**src/rtl/hazard_pkg.sv**
```systemverilog
// Shared definitions for the pipeline hazard sequencer.
//   hazard_state_t : sequencer state (RUN, MEM_WAIT, FAULT)
//   XZR            : architectural zero register, never a hazard source
package hazard_pkg;

    typedef enum logic [1:0] {
        RUN      = 2'd0,
        MEM_WAIT = 2'd1,
        FAULT    = 2'd2
    } hazard_state_t;

    localparam logic [4:0] XZR = 5'd31;

endpackage

```
**src/rtl/sat_counter.sv**
```systemverilog
// Saturating up-counter used for the stall/flush performance counters.
//   clk   : clock
//   rst_n : asynchronous active-low reset, clears the count
//   inc   : increment request for this cycle
//   count : current value, holds at all-ones once reached
module sat_counter #(
    parameter int W = 16
) (
    input  logic         clk,
    input  logic         rst_n,
    input  logic         inc,
    output logic [W-1:0] count
);

    logic [W-1:0] r_count;

    always_ff @(posedge clk or negedge rst_n) begin
        if (!rst_n) begin
            r_count <= '0;
        end else if (inc && (r_count != '1)) begin
            r_count <= r_count + 1'b1;
        end
    end

    assign count = r_count;

endmodule

```
**src/rtl/hazard_control_unit.sv**
```systemverilog
// Pipeline hazard sequencer: load-use bubble, taken-branch flush, data-memory
// wait freeze with timeout watchdog, and saturating stall/flush counters.
//
// state    | meaning
// ---------+-----------------------------------------------------------
// RUN      | normal issue; hazards resolved combinationally
// MEM_WAIT | MEM-stage access outstanding; wait counter tracks its age
// FAULT    | access exceeded MEM_TIMEOUT cycles; pipeline frozen until reset
//
// Inputs : clk, rst_n, IF/ID source regs + UsesRm2, ID/EX load info,
//          EX/MEM access/branch info, dmem_ready
// Outputs: PCWrite, IF_ID_Write, ID_EX_Bubble, Flush, Stall_All (Mealy),
//          mem_fault (sticky), stall_cycles, flush_count
module hazard_control_unit
    import hazard_pkg::*;
#(
    parameter int MEM_TIMEOUT = 64,
    parameter int CNT_W       = 16
) (
    input  logic             clk,
    input  logic             rst_n,
    input  logic [4:0]       IF_ID_RegisterRn1,
    input  logic [4:0]       IF_ID_RegisterRm2,
    input  logic             IF_ID_UsesRm2,
    input  logic             ID_EX_MemRead,
    input  logic [4:0]       ID_EX_RegisterRd,
    input  logic             EX_MEM_MemAccess,
    input  logic             dmem_ready,
    input  logic             EX_MEM_BranchTaken,
    output logic             PCWrite,
    output logic             IF_ID_Write,
    output logic             ID_EX_Bubble,
    output logic             Flush,
    output logic             Stall_All,
    output logic             mem_fault,
    output logic [CNT_W-1:0] stall_cycles,
    output logic [CNT_W-1:0] flush_count
);

    localparam int WAIT_W = (MEM_TIMEOUT > 2) ? $clog2(MEM_TIMEOUT) : 1;
    localparam logic [WAIT_W-1:0] WAIT_LAST = WAIT_W'(MEM_TIMEOUT - 1);

    hazard_state_t     r_state;
    hazard_state_t     w_state_nxt;
    logic [WAIT_W-1:0] r_wait_cnt;
    logic [WAIT_W-1:0] w_wait_cnt_nxt;
    logic              w_mem_stall;
    logic              w_load_use;
    logic              w_stall_inc;

    assign w_mem_stall = EX_MEM_MemAccess & ~dmem_ready;
    assign w_load_use  = ID_EX_MemRead & (ID_EX_RegisterRd != XZR) &
                         ((ID_EX_RegisterRd == IF_ID_RegisterRn1) |
                          (IF_ID_UsesRm2 & (ID_EX_RegisterRd == IF_ID_RegisterRm2)));

    // Mealy control; a branch coincident with mem_stall is not lost because the
    // EX/MEM inputs are held and the flush fires on the release cycle.
    always_comb begin
        PCWrite      = 1'b1;
        IF_ID_Write  = 1'b1;
        ID_EX_Bubble = 1'b0;
        Flush        = 1'b0;
        Stall_All    = 1'b0;
        if (!rst_n) begin
            PCWrite      = 1'b0;
            IF_ID_Write  = 1'b0;
            ID_EX_Bubble = 1'b1;
            Flush        = 1'b1;
        end else if ((r_state == FAULT) || w_mem_stall) begin
            PCWrite     = 1'b0;
            IF_ID_Write = 1'b0;
            Stall_All   = 1'b1;
        end else if (EX_MEM_BranchTaken) begin
            Flush = 1'b1;
        end else if (w_load_use) begin
            PCWrite      = 1'b0;
            IF_ID_Write  = 1'b0;
            ID_EX_Bubble = 1'b1;
        end
    end

    always_comb begin
        w_state_nxt    = r_state;
        w_wait_cnt_nxt = r_wait_cnt;
        unique case (r_state)
            RUN: begin
                if (w_mem_stall) begin
                    w_state_nxt    = MEM_WAIT;
                    w_wait_cnt_nxt = WAIT_W'(1);
                end
            end
            MEM_WAIT: begin
                if (!w_mem_stall) begin
                    w_state_nxt    = RUN;
                    w_wait_cnt_nxt = '0;
                end else if (r_wait_cnt == WAIT_LAST) begin
                    w_state_nxt = FAULT;
                end else begin
                    w_wait_cnt_nxt = r_wait_cnt + 1'b1;
                end
            end
            FAULT: begin
                w_state_nxt = FAULT;
            end
            default: begin
                w_state_nxt    = RUN;
                w_wait_cnt_nxt = '0;
            end
        endcase
    end

    always_ff @(posedge clk or negedge rst_n) begin
        if (!rst_n) begin
            r_state    <= RUN;
            r_wait_cnt <= '0;
        end else begin
            r_state    <= w_state_nxt;
            r_wait_cnt <= w_wait_cnt_nxt;
        end
    end

    assign mem_fault   = (r_state == FAULT);
    // Frozen FAULT cycles are not counted as stalls.
    assign w_stall_inc = ~PCWrite & (r_state != FAULT);

    sat_counter #(.W(CNT_W)) u_stall_cnt (
        .clk   (clk),
        .rst_n (rst_n),
        .inc   (w_stall_inc),
        .count (stall_cycles)
    );

    sat_counter #(.W(CNT_W)) u_flush_cnt (
        .clk   (clk),
        .rst_n (rst_n),
        .inc   (Flush),
        .count (flush_count)
    );

endmodule

```
**config.mk**
```make
export PLATFORM = ihp-sg13g2
export DESIGN_NAME = hazard_control_unit
export DESIGN_NICKNAME = d
export VERILOG_FILES = /design/src/rtl/hazard_pkg.sv /design/src/rtl/sat_counter.sv /design/src/rtl/hazard_control_unit.sv
export SDC_FILE = /design/constraint.sdc
export NUM_CORES = 1
export LEC_CHECK = 0
export ABC_AREA = 0
export BUFFER_PORTS_ARGS = -buffer_cell sg13g2_buf_4
export CORE_MARGIN = 25
export CORE_UTILIZATION = 55
export CTS_CLUSTER_SIZE = 7
export DETAILED_ROUTE_END_ITERATION = 6
export GPL_TIMING_DRIVEN = 1
export PLACE_DENSITY = 0.84
export SLEW_MARGIN = 20
export SYNTH_ARGS = -nofsm -noshare
export SYNTH_HDL_FRONTEND = slang
export SYNTH_SLANG_ARGS = --single-unit
```
**constraint.sdc**
```tcl
create_clock -name clk -period 2.3 [get_ports clk]
set_input_delay 0.23 -clock clk [delete_from_list [all_inputs] [get_ports clk]]
set_output_delay 0.23 -clock clk [all_outputs]
set_load 0.005 [all_outputs]
```
Word-level counts from Yosys, hierarchy flattened
Index checks and enable logic that the tools add are counted.
{ "classes": {"n_mux": 21, "div_mod_pow": 0, "addsub": 3, "eq_ne": 12, "order_cmp": 0, "reduce_logical": 6, "multipliers": 0, "bitwise": 9, "shifts": 0} }
{ "ops": {"columns": ["cell", "count"], "rows": [
  ["$add 16x1->16 const B", 2],
  ["$ne 16x16->1 const B", 2],
  ["$mux 6", 3],
  ["$pmux 6 s3", 1],
  ["$mux 1", 13],
  ["$eq 5x5->1", 2],
  ["$add 6x1->6 const B", 1],
  ["$eq 6x6->1 const B", 1],
  ["$mux 2", 3],
  ["$ne 3x3->1 const B", 2],
  ["$pmux 2 s3", 1],
  ["$and 1x1->1", 5],
  ["$ne 5x5->1 const B", 1],
  ["$ne 2x2->1 const B", 2],
  ["$not 1->1", 3],
  ["$reduce_and 3->1", 1],
  ["$eq 2x1->1 const B", 1],
  ["$eq 2x2->1 const B", 1],
  ["$logic_and 1x1->1", 2],
  ["$logic_not 2->1", 1],
  ["$reduce_and 2->1", 1],
  ["$logic_or 1x1->1", 1],
  ["$or 1x1->1", 1]
]} }
{ "word_totals": {"reg_bits": 40, "rom_bits": 0, "latchBits": 0, "inputBits": 22, "out_inout_bits": 38, "mem_bits_rw": 0, "mem_count": 0, "word_cells": 55} }

Depth between registers and ports, before layout
Gate-level depths: netlist of the first run.
{ "depth": {"depth_word": 11, "mapped_depth": 8, "ltp_nobuf": 6} }

Hierarchy
From an unflattened synthesis of the first run, not the netlist that was laid out.
{ "hier_totals": {"cells_unflattened": 208, "hier_area_um2": 3677.7} }
{ "modules_own_cells": {"columns": ["mod", "n_inst", "seq_area_each_um2", "cells_each", "area_each_um2"], "rows": [
  ["sat_counter", 2, 783.8, 68, 1320.8],
  ["hazard_control_unit", 1, 391.9, 72, 1036.0]
]} }

Worst setup path before layout of the first run
No wires, ideal clock.
{ "synth_path": {"path_kind": "input to output", "start": "in ID_EX_RegisterRd[4]", "end": "out PCWrite", "arrival_time_ns": 0.991, "n_path_buf": 3, "required_time_ns": 2.070, "stages": 8, "slack_ns": 1.079, "path_cell_list": "xor2_1 nor4_1 a22oi_1 o21ai_1 buf_4 buf_8 inv_1 buf_1"} }
{ "synth_via": {"elab_chain_cells": 8, "elab_cells_between_ends": 11, "cone_classes": "3 x eq/ne; 4 x mux; 4 x bitwise"} }
{ "synth_rtl": {"columns": ["item", "line", "text"], "rows": [
  ["from (decl)", "hazard_control_unit.sv:26", "input logic [4:0] ID_EX_RegisterRd,"],
  ["$eq 5x5->1", "hazard_control_unit.sv:54", "(IF_ID_UsesRm2 & (ID_EX_RegisterRd == IF_ID_RegisterRm2)));"],
  ["$and 1x1->1", "hazard_control_unit.sv:54", null],
  ["$or 1x1->1", "hazard_control_unit.sv:53", "((ID_EX_RegisterRd == IF_ID_RegisterRn1) |"],
  ["$and 1x1->1 (*)", "hazard_control_unit.sv:52", "assign w_load_use = ID_EX_MemRead & (ID_EX_RegisterRd != XZR) &"],
  ["$mux 1 (*) (4 in a row)", null, null],
  ["to (decl)", "hazard_control_unit.sv:30", "output logic PCWrite,"]
]} }
Mark *: on every way between the ends. The rest lies on a longest branch, timed or not.

Worst setup path after layout of the first run
{ "layout_path": {"start": "in ID_EX_RegisterRd[4]", "end": "out IF_ID_Write"} }
{ "layout_via": {"elab_chain_cells": 8, "elab_cells_between_ends": 11, "cone_classes": "3 x eq/ne; 4 x mux; 4 x bitwise"} }
{ "layout_rtl": {"columns": ["item", "line", "text"], "rows": [
  ["$eq 5x5->1", "hazard_control_unit.sv:54", null],
  ["$and 1x1->1", "hazard_control_unit.sv:54", null],
  ["$or 1x1->1", "hazard_control_unit.sv:53", null],
  ["$and 1x1->1 (*)", "hazard_control_unit.sv:52", null],
  ["$mux 1 (*)", "hazard_control_unit.sv:75", "end else if (w_load_use) begin"],
  ["$mux 1 (*)", "hazard_control_unit.sv:73", "end else if (EX_MEM_BranchTaken) begin"],
  ["$mux 1 (*)", "hazard_control_unit.sv:69", "end else if ((r_state == FAULT) || w_mem_stall) begin"],
  ["$mux 1 (*)", "hazard_control_unit.sv:64", "if (!rst_n) begin"],
  ["to (decl)", "hazard_control_unit.sv:31", "output logic IF_ID_Write,"]
]} }
Marks and branches as above.

==> impl_metrics.json, run 1 <==
{
  "status": "finished, final reports clean",
  "drc": 0,
  "synth_top_area_cell": "dfrbpq_1",
  "preCtsSetupSlack_ps": 725.3,
  "clock_skew_ps": 5.970,
  "cp.required_ps": 2070,
  "syn_area_per_cell_um2": 18.14,
  "synth_xor_area_share_pct": 13.98,
  "p_per_area_nw_per_um2": 386.2,
  "synth_common_cells": "dfrbpq_1, xnor2_1, nand2_1",
  "synthSimpleGateAreaFrac_pct": 23.35,
  "synth_mux_area_share_pct": 1.456,
  "syn_area_um2": 3738,
  "start_util_pct": 57.70,
  "tns_ps": 0,
  "cp-end-kind": "output pin",
  "post-route-util_pct": 73.31,
  "grtUsageTotal_pct": 5.735,
  "fp-row-count": 21,
  "period_share_pct": 63.31,
  "hp-class": "in -> async",
  "ir_drop_v": 0.002809,
  "drt_iter0_drc": 95,
  "critPathKind": "in -> out",
  "post-cts-setup-buffers": 0,
  "finalPower_mw": 1.834,
  "drv_fanout": 0,
  "maxCapViolCount": 0,
  "portBuffers": 59,
  "grt_pass1_wl_mm": 11.25,
  "relSlewSlack_pct": 88.13,
  "syn_nets": 228,
  "synth_comb_area_leader": "simple AND/OR/NAND/NOR gates",
  "nets": 305,
  "avgViaCountPerCell": 5.957,
  "synth_area_leaders": "dfrbpq_1, xnor2_1, xor2_1",
  "start_kind": "input pin",
  "drtPass1Iterations": 5,
  "die_area_um2": 17540,
  "clk_pin_slew_ps": 40,
  "synth-seq-cells": 40,
  "num_tap_cells": 0,
  "wl_mm": 7.096,
  "hold_viol_final": 0,
  "gp_congestion": 0.5230,
  "cp_max_fo": 7,
  "p_leak_nw": 140.9,
  "num_io_pins": 60,
  "grt_max_degree": 9,
  "synth_warnings": 1,
  "maxSlewViolCount": 0,
  "placedCellCount": 272,
  "ant_nets": 0,
  "final.setup.worst_slack_ps": 843.9,
  "cts.sinks": 40,
  "yosys_most_used_dff": "dfrbpq_1",
  "worst_pin_slew_ps": 297.7,
  "drive_gt1_share_pct": 25.98,
  "grt_pass1_vias": 1711,
  "syn_to_final_growth_pct": 27.04,
  "rsz0062_at_grt": "false",
  "cts_max_level": 3,
  "arrival_ps": 1230,
  "diodes": 0,
  "antenna_found_initial": 0,
  "cts_made_buffers": 9,
  "die_w_um": 132.4,
  "setup_violations": 0,
  "clk_latency_ps": 220,
  "clock_path_buffers": 2,
  "wl_per_cell_um": 25.25,
  "cts_tree": "built",
  "vias": 1674,
  "netlist_instances": 206,
  "coreArea_um2": 6477,
  "synth_compound_area_share_pct": 5.775,
  "fmax_mhz": 686.8,
  "seq_area_frac_synth_pct": 52.43,
  "min_period_ps": 1456,
  "cts_resized": 0,
  "cts-hold-fix-buffers": 0,
  "globalRouteOverflowTotal": 0,
  "hpwl_mm": 5.886,
  "final_cells": 281,
  "synth_top_area_share_pct": 52.43,
  "synth_most_common_cell": "dfrbpq_1",
  "dieHeight_um": 132.4,
  "cts_root_buf": "buf_4",
  "yosysUniqueCellTypes": 32
}
cells by family after synthesis:
logic type                count (synthesis)
AOI/OAI and AO/OA                        23
xor gates and xnor gates                 36
buffers and inverters                    14
DFF                                      40
muxes                                     3
and+or+nand+nor                          90
registers in the layout, indices dropped and copies added (netlist names):
| name | cells |
|---|---|
| r_wait_cnt | 6 |
| u_stall_cnt.count | 16 |
| r_state | 2 |
| u_flush_cnt.count | 16 |
cell usage in the layout (no fill, tap or decap), drive strengths merged, types with 3 or more instances in the layout:
master	count
nand2b	4
mux2	3
and2	11
nor2	7
a21oi	9
nand2	17
buf	80
and3	5
nand3	12
nor3	4
dfrbpq	40
inv	9
xor2	12
and4	5
nand4	15
o21ai	11
nor2b	3
xnor2	24
final timing paths:
path                       slack (ps)                                end                             start  cells after the start
max                               840                        IF_ID_Write               ID_EX_RegisterRd[4]                      7
min                               200   u_flush_cnt.count[1]$_DFFE_PN0P_                             rst_n                      1
max reg2reg                       970  u_stall_cnt.count[10]$_DFFE_PN0P_  u_stall_cnt.count[0]$_DFFE_PN0P_                      6
min reg2reg                       300   u_stall_cnt.count[1]$_DFFE_PN0P_  u_stall_cnt.count[1]$_DFFE_PN0P_                      1
max in group asynchronous        1290   u_stall_cnt.count[7]$_DFFE_PN0P_                             rst_n                      5
min in group clk                  300   u_stall_cnt.count[1]$_DFFE_PN0P_  u_stall_cnt.count[1]$_DFFE_PN0P_                      1
layout make-up:
type	count	area, µm²
clock buffers	9	130.6
fillers	295	1729
inverters	9	48.99
multi-input cells	152	1666
flip-flops and latches	40	1960
repair buffers	71	943.5
where the power goes:
part	switching (mW)	internal (mW)
clock network	0.144	0.143
logic	0.113	0.214
registers	0.0975	1.12
through the flow:
stage | hold slack, ps | area, µm²
after CTS | 185.8 | 4748
after global routing | 174.3 | 4748
after floorplan | 276.5 | 3738
after global placement | 285.3 | 4618
after detailed placement | 286.4 | 4618
final | 195.8 | 4748
layer usage:
| layer | routed length, µm | track usage, % |
|---|---|---|
| Metal2 | 4143 | 15.95 |
| Metal3 | 2844 | 7.954 |
| Metal4 | 89 | 0 |
| Metal5 | 18 | 0 |
critical path, stage by stage:
cell and delay (ps):
buf_4 60, xor2_1 100, nor4_1 170, a22oi_1 120, o21ai_1 280, inv_1 150, buf_4 110
Power figures use the tool's default switching activity.
==> inputs of run 2 (changes only) <==
--- a/config.mk
+++ b/config.mk
@@ -8,11 +8,11 @@
 export ABC_AREA = 0
 export BUFFER_PORTS_ARGS = -buffer_cell sg13g2_buf_4
 export CORE_MARGIN = 25
-export CORE_UTILIZATION = 55
+export CORE_UTILIZATION = 48
 export CTS_CLUSTER_SIZE = 7
 export DETAILED_ROUTE_END_ITERATION = 6
 export GPL_TIMING_DRIVEN = 1
-export PLACE_DENSITY = 0.84
+export PLACE_DENSITY = 0.77
 export SLEW_MARGIN = 20
 export SYNTH_ARGS = -nofsm -noshare
 export SYNTH_HDL_FRONTEND = slang
==> constraint.sdc (replaced) <==
create_clock -name clk -period 1.3 [get_ports clk]
set_input_delay 0.13 -clock clk [delete_from_list [all_inputs] [get_ports clk]]
set_output_delay 0.13 -clock clk [all_outputs]
set_load 0.005 [all_outputs]
==> run 2 against run 1 <==
Register-to-register slack got worse by 880 ps. Sequential power up 74%. Clock power rose by 77%. Combinational power rose by 110%. Power is 81% higher. Final cell count increased by 6.4%. Critical path depth down 1. Routed wire length increased by 3.4%. Global-route usage decreased by 0.46 points. Largest cell class unchanged.
==> impl_metrics.json, run 2 (same netlist as run 1, synthesis figures left out) <==
{
  "globalRouteOverflowTotal": 0,
  "timing.critical_path.cells": "nand3_1 > nor4_2 > a22oi_1 > buf_1 > nand4_1 > xnor2_1",
  "cts_tree": "built",
  "tns_ps": 0,
  "cp_max_fo": 7,
  "grt_pass1_vias": 1732,
  "drive_gt1_share_pct": 26.76,
  "nets": 323,
  "avgViaCountPerCell": 5.799,
  "preCtsSetupSlack_ps": -31.29,
  "syn_to_final_growth_pct": 32.04,
  "r2r-end": "u_flush_cnt.count[5]$_DFFE_PN0P_",
  "diodes": 0,
  "cts_max_level": 3,
  "grt_util_metal2_pct": 13.65,
  "ant_nets": 0,
  "coreArea_um2": 7265,
  "post-route-util_pct": 67.93,
  "detailed_place.area_um2": 4717,
  "min_period_ps": 1215,
  "cts-hold-fix-buffers": 0,
  "die_area_um2": 19110,
  "portBuffers": 59,
  "final.setup.worst_slack_ps": 85.47,
  "fp-row-count": 22,
  "drt_iter0_drc": 56,
  "wl_per_cell_um": 24.54,
  "grt_max_degree": 9,
  "clock_path_buffers": 2,
  "gr-usage-metal3_pct": 8.065,
  "vias": 1734,
  "arrival_ps": 1310,
  "hpwl_mm": 6.021,
  "slowest_stage": "dfrbpq_1",
  "maxSlewViolCount": 0,
  "setup_violations": 0,
  "cp-end-kind": "register",
  "clk_latency_ps": 220,
  "antenna_found_initial": 0,
  "cts_root_buf": "buf_4",
  "p_leak_nw": 183.3,
  "final_cells": 299,
  "mostFrequentLayoutCells": "buf_4, dfrbpq_1, buf_1",
  "drtPass1Iterations": 4,
  "cts.sinks": 40,
  "endpoint": "u_flush_cnt.count[5]$_DFFE_PN0P_",
  "maxCapViolCount": 0,
  "relSlewSlack_pct": 91.60,
  "fmax_mhz": 823.4,
  "die_w_um": 138.2,
  "start_util_pct": 51.45,
  "start_kind": "register",
  "top_usage_layer": "Metal2",
  "reg2reg_from": "u_flush_cnt.count[1]$_DFFE_PN0P_",
  "wl_mm": 7.337,
  "cp.required_ps": 1400,
  "max_stage_delay_ps": 230,
  "hold_slack_ps": 112.8,
  "grt_pass1_wl_mm": 11.26,
  "drc": 0,
  "ir_drop_v": 0.01484,
  "grtUsageTotal_pct": 5.273,
  "final_cell_area_um2": 4935,
  "status": "finished, final reports clean",
  "clk_pin_slew_ps": 40,
  "gp_congestion": 0.5005,
  "hold_viol_final": 0,
  "fill_cells": 346,
  "cp_num_buf_inv": 1,
  "p_per_area_nw_per_um2": 673.4,
  "num_io_pins": 60,
  "clock_skew_ps": 3.475,
  "finalPower_mw": 3.323,
  "r2r_cells": 6,
  "final_common_cell": "buf_4",
  "use_metal4_pct": 0,
  "crit_family": "simple AND/OR/NAND/NOR gates",
  "rsz0062_at_grt": "true",
  "placedCellCount": 283,
  "period_share_pct": 93.43,
  "critPathLaunch": "u_flush_cnt.count[1]$_DFFE_PN0P_",
  "dieHeight_um": 138.2,
  "num_tap_cells": 0,
  "crit_cells": 6,
  "worst_pin_slew_ps": 210.7,
  "reg2reg_slack_ps": 90,
  "drv_fanout": 0,
  "hp-class": "in -> async",
  "cts_made_buffers": 9,
  "critPathKind": "reg -> reg"
}
-- run 2: cell types whose count changed in the layout (fill, tap and decap cells not counted), sizes merged --
| cell | change |
|---|---|
| buf | +18 |
-- run 2: worst min-delay path by stage --
stage | from | to | slack, ps | cells after the start
floorplan | rst_n | r_state[0]$_DFFE_PN0P_ | 230 | 0
finish | rst_n | u_flush_cnt.count[1]$_DFFE_PN0P_ | 110 | 1
global route | rst_n | u_flush_cnt.count[1]$_DFFE_PN0P_ | 90 | 1
global placement | u_stall_cnt.count[3]$_DFFE_PN0P_ | u_stall_cnt.count[3]$_DFFE_PN0P_ | 290 | 1
CTS | rst_n | u_flush_cnt.count[1]$_DFFE_PN0P_ | 110 | 1
detailed placement | u_stall_cnt.count[3]$_DFFE_PN0P_ | u_stall_cnt.count[3]$_DFFE_PN0P_ | 290 | 1
-- run 2: layout make-up --
| type | count | area (µm²) | area share [%] |
|---|---|---|---|
| inverter | 9 | 48.99 | 0.9926 |
| clock buffer | 9 | 130.6 | 2.647 |
| multi-input combinational | 152 | 1695 | 34.34 |
| timing repair buffer | 89 | 1101 | 22.32 |
| sequential | 40 | 1960 | 39.71 |
-- run 2: what timing repair did --
action / CTS / global route
setup endpoints to repair: 0 / 25
setup buffers: 0 / 7
gates resized for setup: 0 / 5
-- run 2: routing by layer --
layer	share of wire [%]	routed length, µm	vias up
Metal4	1.8	131	0
Metal5	0	0	-
Metal2	57	4176	772
Metal3	41	3029	24
Metal1	-	-	938
-- run 2: where the power goes --
part | switching, mW | total (mW) | internal [mW]
logic | 0.268 | 0.694 | 0.426
clock network | 0.254 | 0.508 | 0.253
registers | 0.137 | 2.12 | 1.98
==> inputs of run 3 (changes only) <==
--- a/config.mk
+++ b/config.mk
@@ -9,9 +9,10 @@
 export BUFFER_PORTS_ARGS = -buffer_cell sg13g2_buf_4
 export CORE_MARGIN = 25
 export CORE_UTILIZATION = 48
-export CTS_CLUSTER_SIZE = 7
+export CTS_CLUSTER_SIZE = 8
 export DETAILED_ROUTE_END_ITERATION = 6
 export GPL_TIMING_DRIVEN = 1
+export MAX_ROUTING_LAYER = Metal4
 export PLACE_DENSITY = 0.77
 export SLEW_MARGIN = 20
 export SYNTH_ARGS = -nofsm -noshare
==> run 3 against run 2 <==
Final cell count is the same. Flip-flop and latch count unchanged. Sequential share of layout area barely moved. Non-clock buffer count is the same. Power barely moved. Critical path depth rose by 1. Sequential power barely moved. Clock skew about the same. Clock-buffer cell count stayed put. Fmax up 0.81%. Routed wire length is 0.41% lower. First-iteration DRC count grew 57%. Highest routed layer unchanged.
==> impl_metrics.json, run 3 (same netlist as run 1, synthesis figures left out) <==
{
  "grt_pass1_vias": 1752,
  "grtUsageTotal_pct": 7.295,
  "cp.required_ps": 1390,
  "drc": 0,
  "grt_max_degree": 9,
  "clk_pin_slew_ps": 40,
  "cts-hold-fix-buffers": 0,
  "arrival_ps": 1290,
  "cts_tree": "built",
  "diodes": 0,
  "avgViaCountPerCell": 5.789,
  "hold_viol_final": 0,
  "start_kind": "register",
  "wl_per_cell_um": 24.44,
  "fp-row-count": 22,
  "crit_family": "simple AND/OR/NAND/NOR gates",
  "status": "finished, final reports clean",
  "hpwl_mm": 6.021,
  "cts_max_level": 3,
  "die_area_um2": 19110,
  "antenna_found_initial": 0,
  "cp-end-kind": "register",
  "cp_num_buf_inv": 1,
  "cts.sinks": 40,
  "wl_mm": 7.307,
  "min_period_ps": 1205,
  "finalPower_mw": 3.324,
  "p_per_area_nw_per_um2": 673.1,
  "period_share_pct": 92.67,
  "p_leak_nw": 183.8,
  "critPathLaunch": "u_stall_cnt.count[1]$_DFFE_PN0P_",
  "final_common_cell": "buf_4",
  "hp-class": "in -> async",
  "setup_violations": 0,
  "globalRouteOverflowTotal": 0,
  "clock_skew_ps": 3.635,
  "nets": 323,
  "gr-usage-metal3_pct": 8.047,
  "preCtsSetupSlack_ps": -31.29,
  "grt_pass1_wl_mm": 11.24,
  "coreArea_um2": 7265,
  "cts_root_buf": "buf_4",
  "num_tap_cells": 0,
  "vias": 1731,
  "maxSlewViolCount": 0,
  "num_io_pins": 60,
  "grt_util_metal2_pct": 13.62,
  "clk_latency_ps": 220,
  "reg2reg_from": "u_stall_cnt.count[1]$_DFFE_PN0P_",
  "drv_fanout": 0,
  "critPathKind": "reg -> reg",
  "use_metal4_pct": 0,
  "relSlewSlack_pct": 91.37,
  "gp_congestion": 0.6173,
  "slowest_stage": "dfrbpq_1",
  "fmax_mhz": 830.0,
  "dieHeight_um": 138.2,
  "timing.critical_path.cells": "and2_2 > and3_2 > and4_2 > buf_1 > a21oi_1 > nand4_1 > xnor2_1",
  "drtPass1Iterations": 4,
  "syn_to_final_growth_pct": 32.14,
  "top_usage_layer": "Metal2",
  "cp_max_fo": 6,
  "portBuffers": 59,
  "ant_nets": 0,
  "start_util_pct": 51.45,
  "die_w_um": 138.2,
  "mostFrequentLayoutCells": "buf_4, dfrbpq_1, xnor2_1, buf_1, nand2_1",
  "clock_path_buffers": 2,
  "drive_gt1_share_pct": 27.42,
  "drt_iter0_drc": 88,
  "max_stage_delay_ps": 180,
  "cts_made_buffers": 9,
  "final.setup.worst_slack_ps": 95.24,
  "worst_pin_slew_ps": 216.3,
  "ir_drop_v": 0.01481,
  "maxCapViolCount": 0
}
## run 3: changes by cell type in the layout (fill, tap and decap cells not counted)
cell and change:
buf_2 +2, buf_1 -2
## run 3: worst paths after layout
| path | end | slack (ps) | depth (start not counted) |
|---|---|---|---|
| setup reg to reg | u_stall_cnt.count[5]$_DFFE_PN0P_ | 100 | 7 |
| max in group asynchronous | u_stall_cnt.count[13]$_DFFE_PN0P_ | 550 | 4 |
| setup / recovery | u_stall_cnt.count[5]$_DFFE_PN0P_ | 100 | 7 |
| hold / removal | u_flush_cnt.count[1]$_DFFE_PN0P_ | 120 | 1 |
| hold reg to reg | u_stall_cnt.count[3]$_DFFE_PN0P_ | 300 | 1 |
| min in group clk | r_state[0]$_DFFE_PN0P_ | 280 | 5 |
## run 3: where the power goes
group,switching (mW),internal (mW)
Clock,0.252,0.253
Combinational,0.270,0.427
Sequential,0.138,1.98
Total,0.660,2.66
## run 3: repair_timing
| action | 4_1_cts | 5_1_grt |
|---|---|---|
| hold endpoints to repair | 0 | 0 |
| resized for setup | 0 | 7 |
| setup buffers | 0 | 7 |
| setup endpoints to repair | 0 | 25 |
## run 3: layout make-up
class	instances	area, µm²
Clock buffer	9	130.6
Fill cell	345	2326
Inverter	9	48.99
Multi-Input combinational cell	152	1695
Sequential cell	40	1960
Timing Repair Buffer	89	1105
## run 3: stage by stage
stage / hold slack (ps) / cells / util [%] / cell area [µm²] / setup TNS (ps)
global placement: 285.6 / 283 / 64.94 / 4717 / 0
detailed placement: 285.4 / 283 / 64.94 / 4717 / -60.92
finish: 116.5 / 299 / 67.98 / 4939 / 0
global route: 95.00 / 299 / 67.98 / 4939 / -14.74
floorplan: 227.0 / 206 / - / 3738 / 0
CTS: 107.4 / 292 / 66.73 / 4848 / 0
## run 3: routing by layer
metal   part of all wire (%)  wire length, µm
Metal3                    41             3011
Metal5                     0                0
Metal2                    56             4093
Metal4                   2.8              202
## run 3: worst reg2reg max path, stage by stage (launching register included)
cell and delay (ps):
dfrbpq_1 180, and2_2 110, and3_2 150, and4_2 170
buf_1 100, a21oi_1 150, nand4_1 110, xnor2_1 100
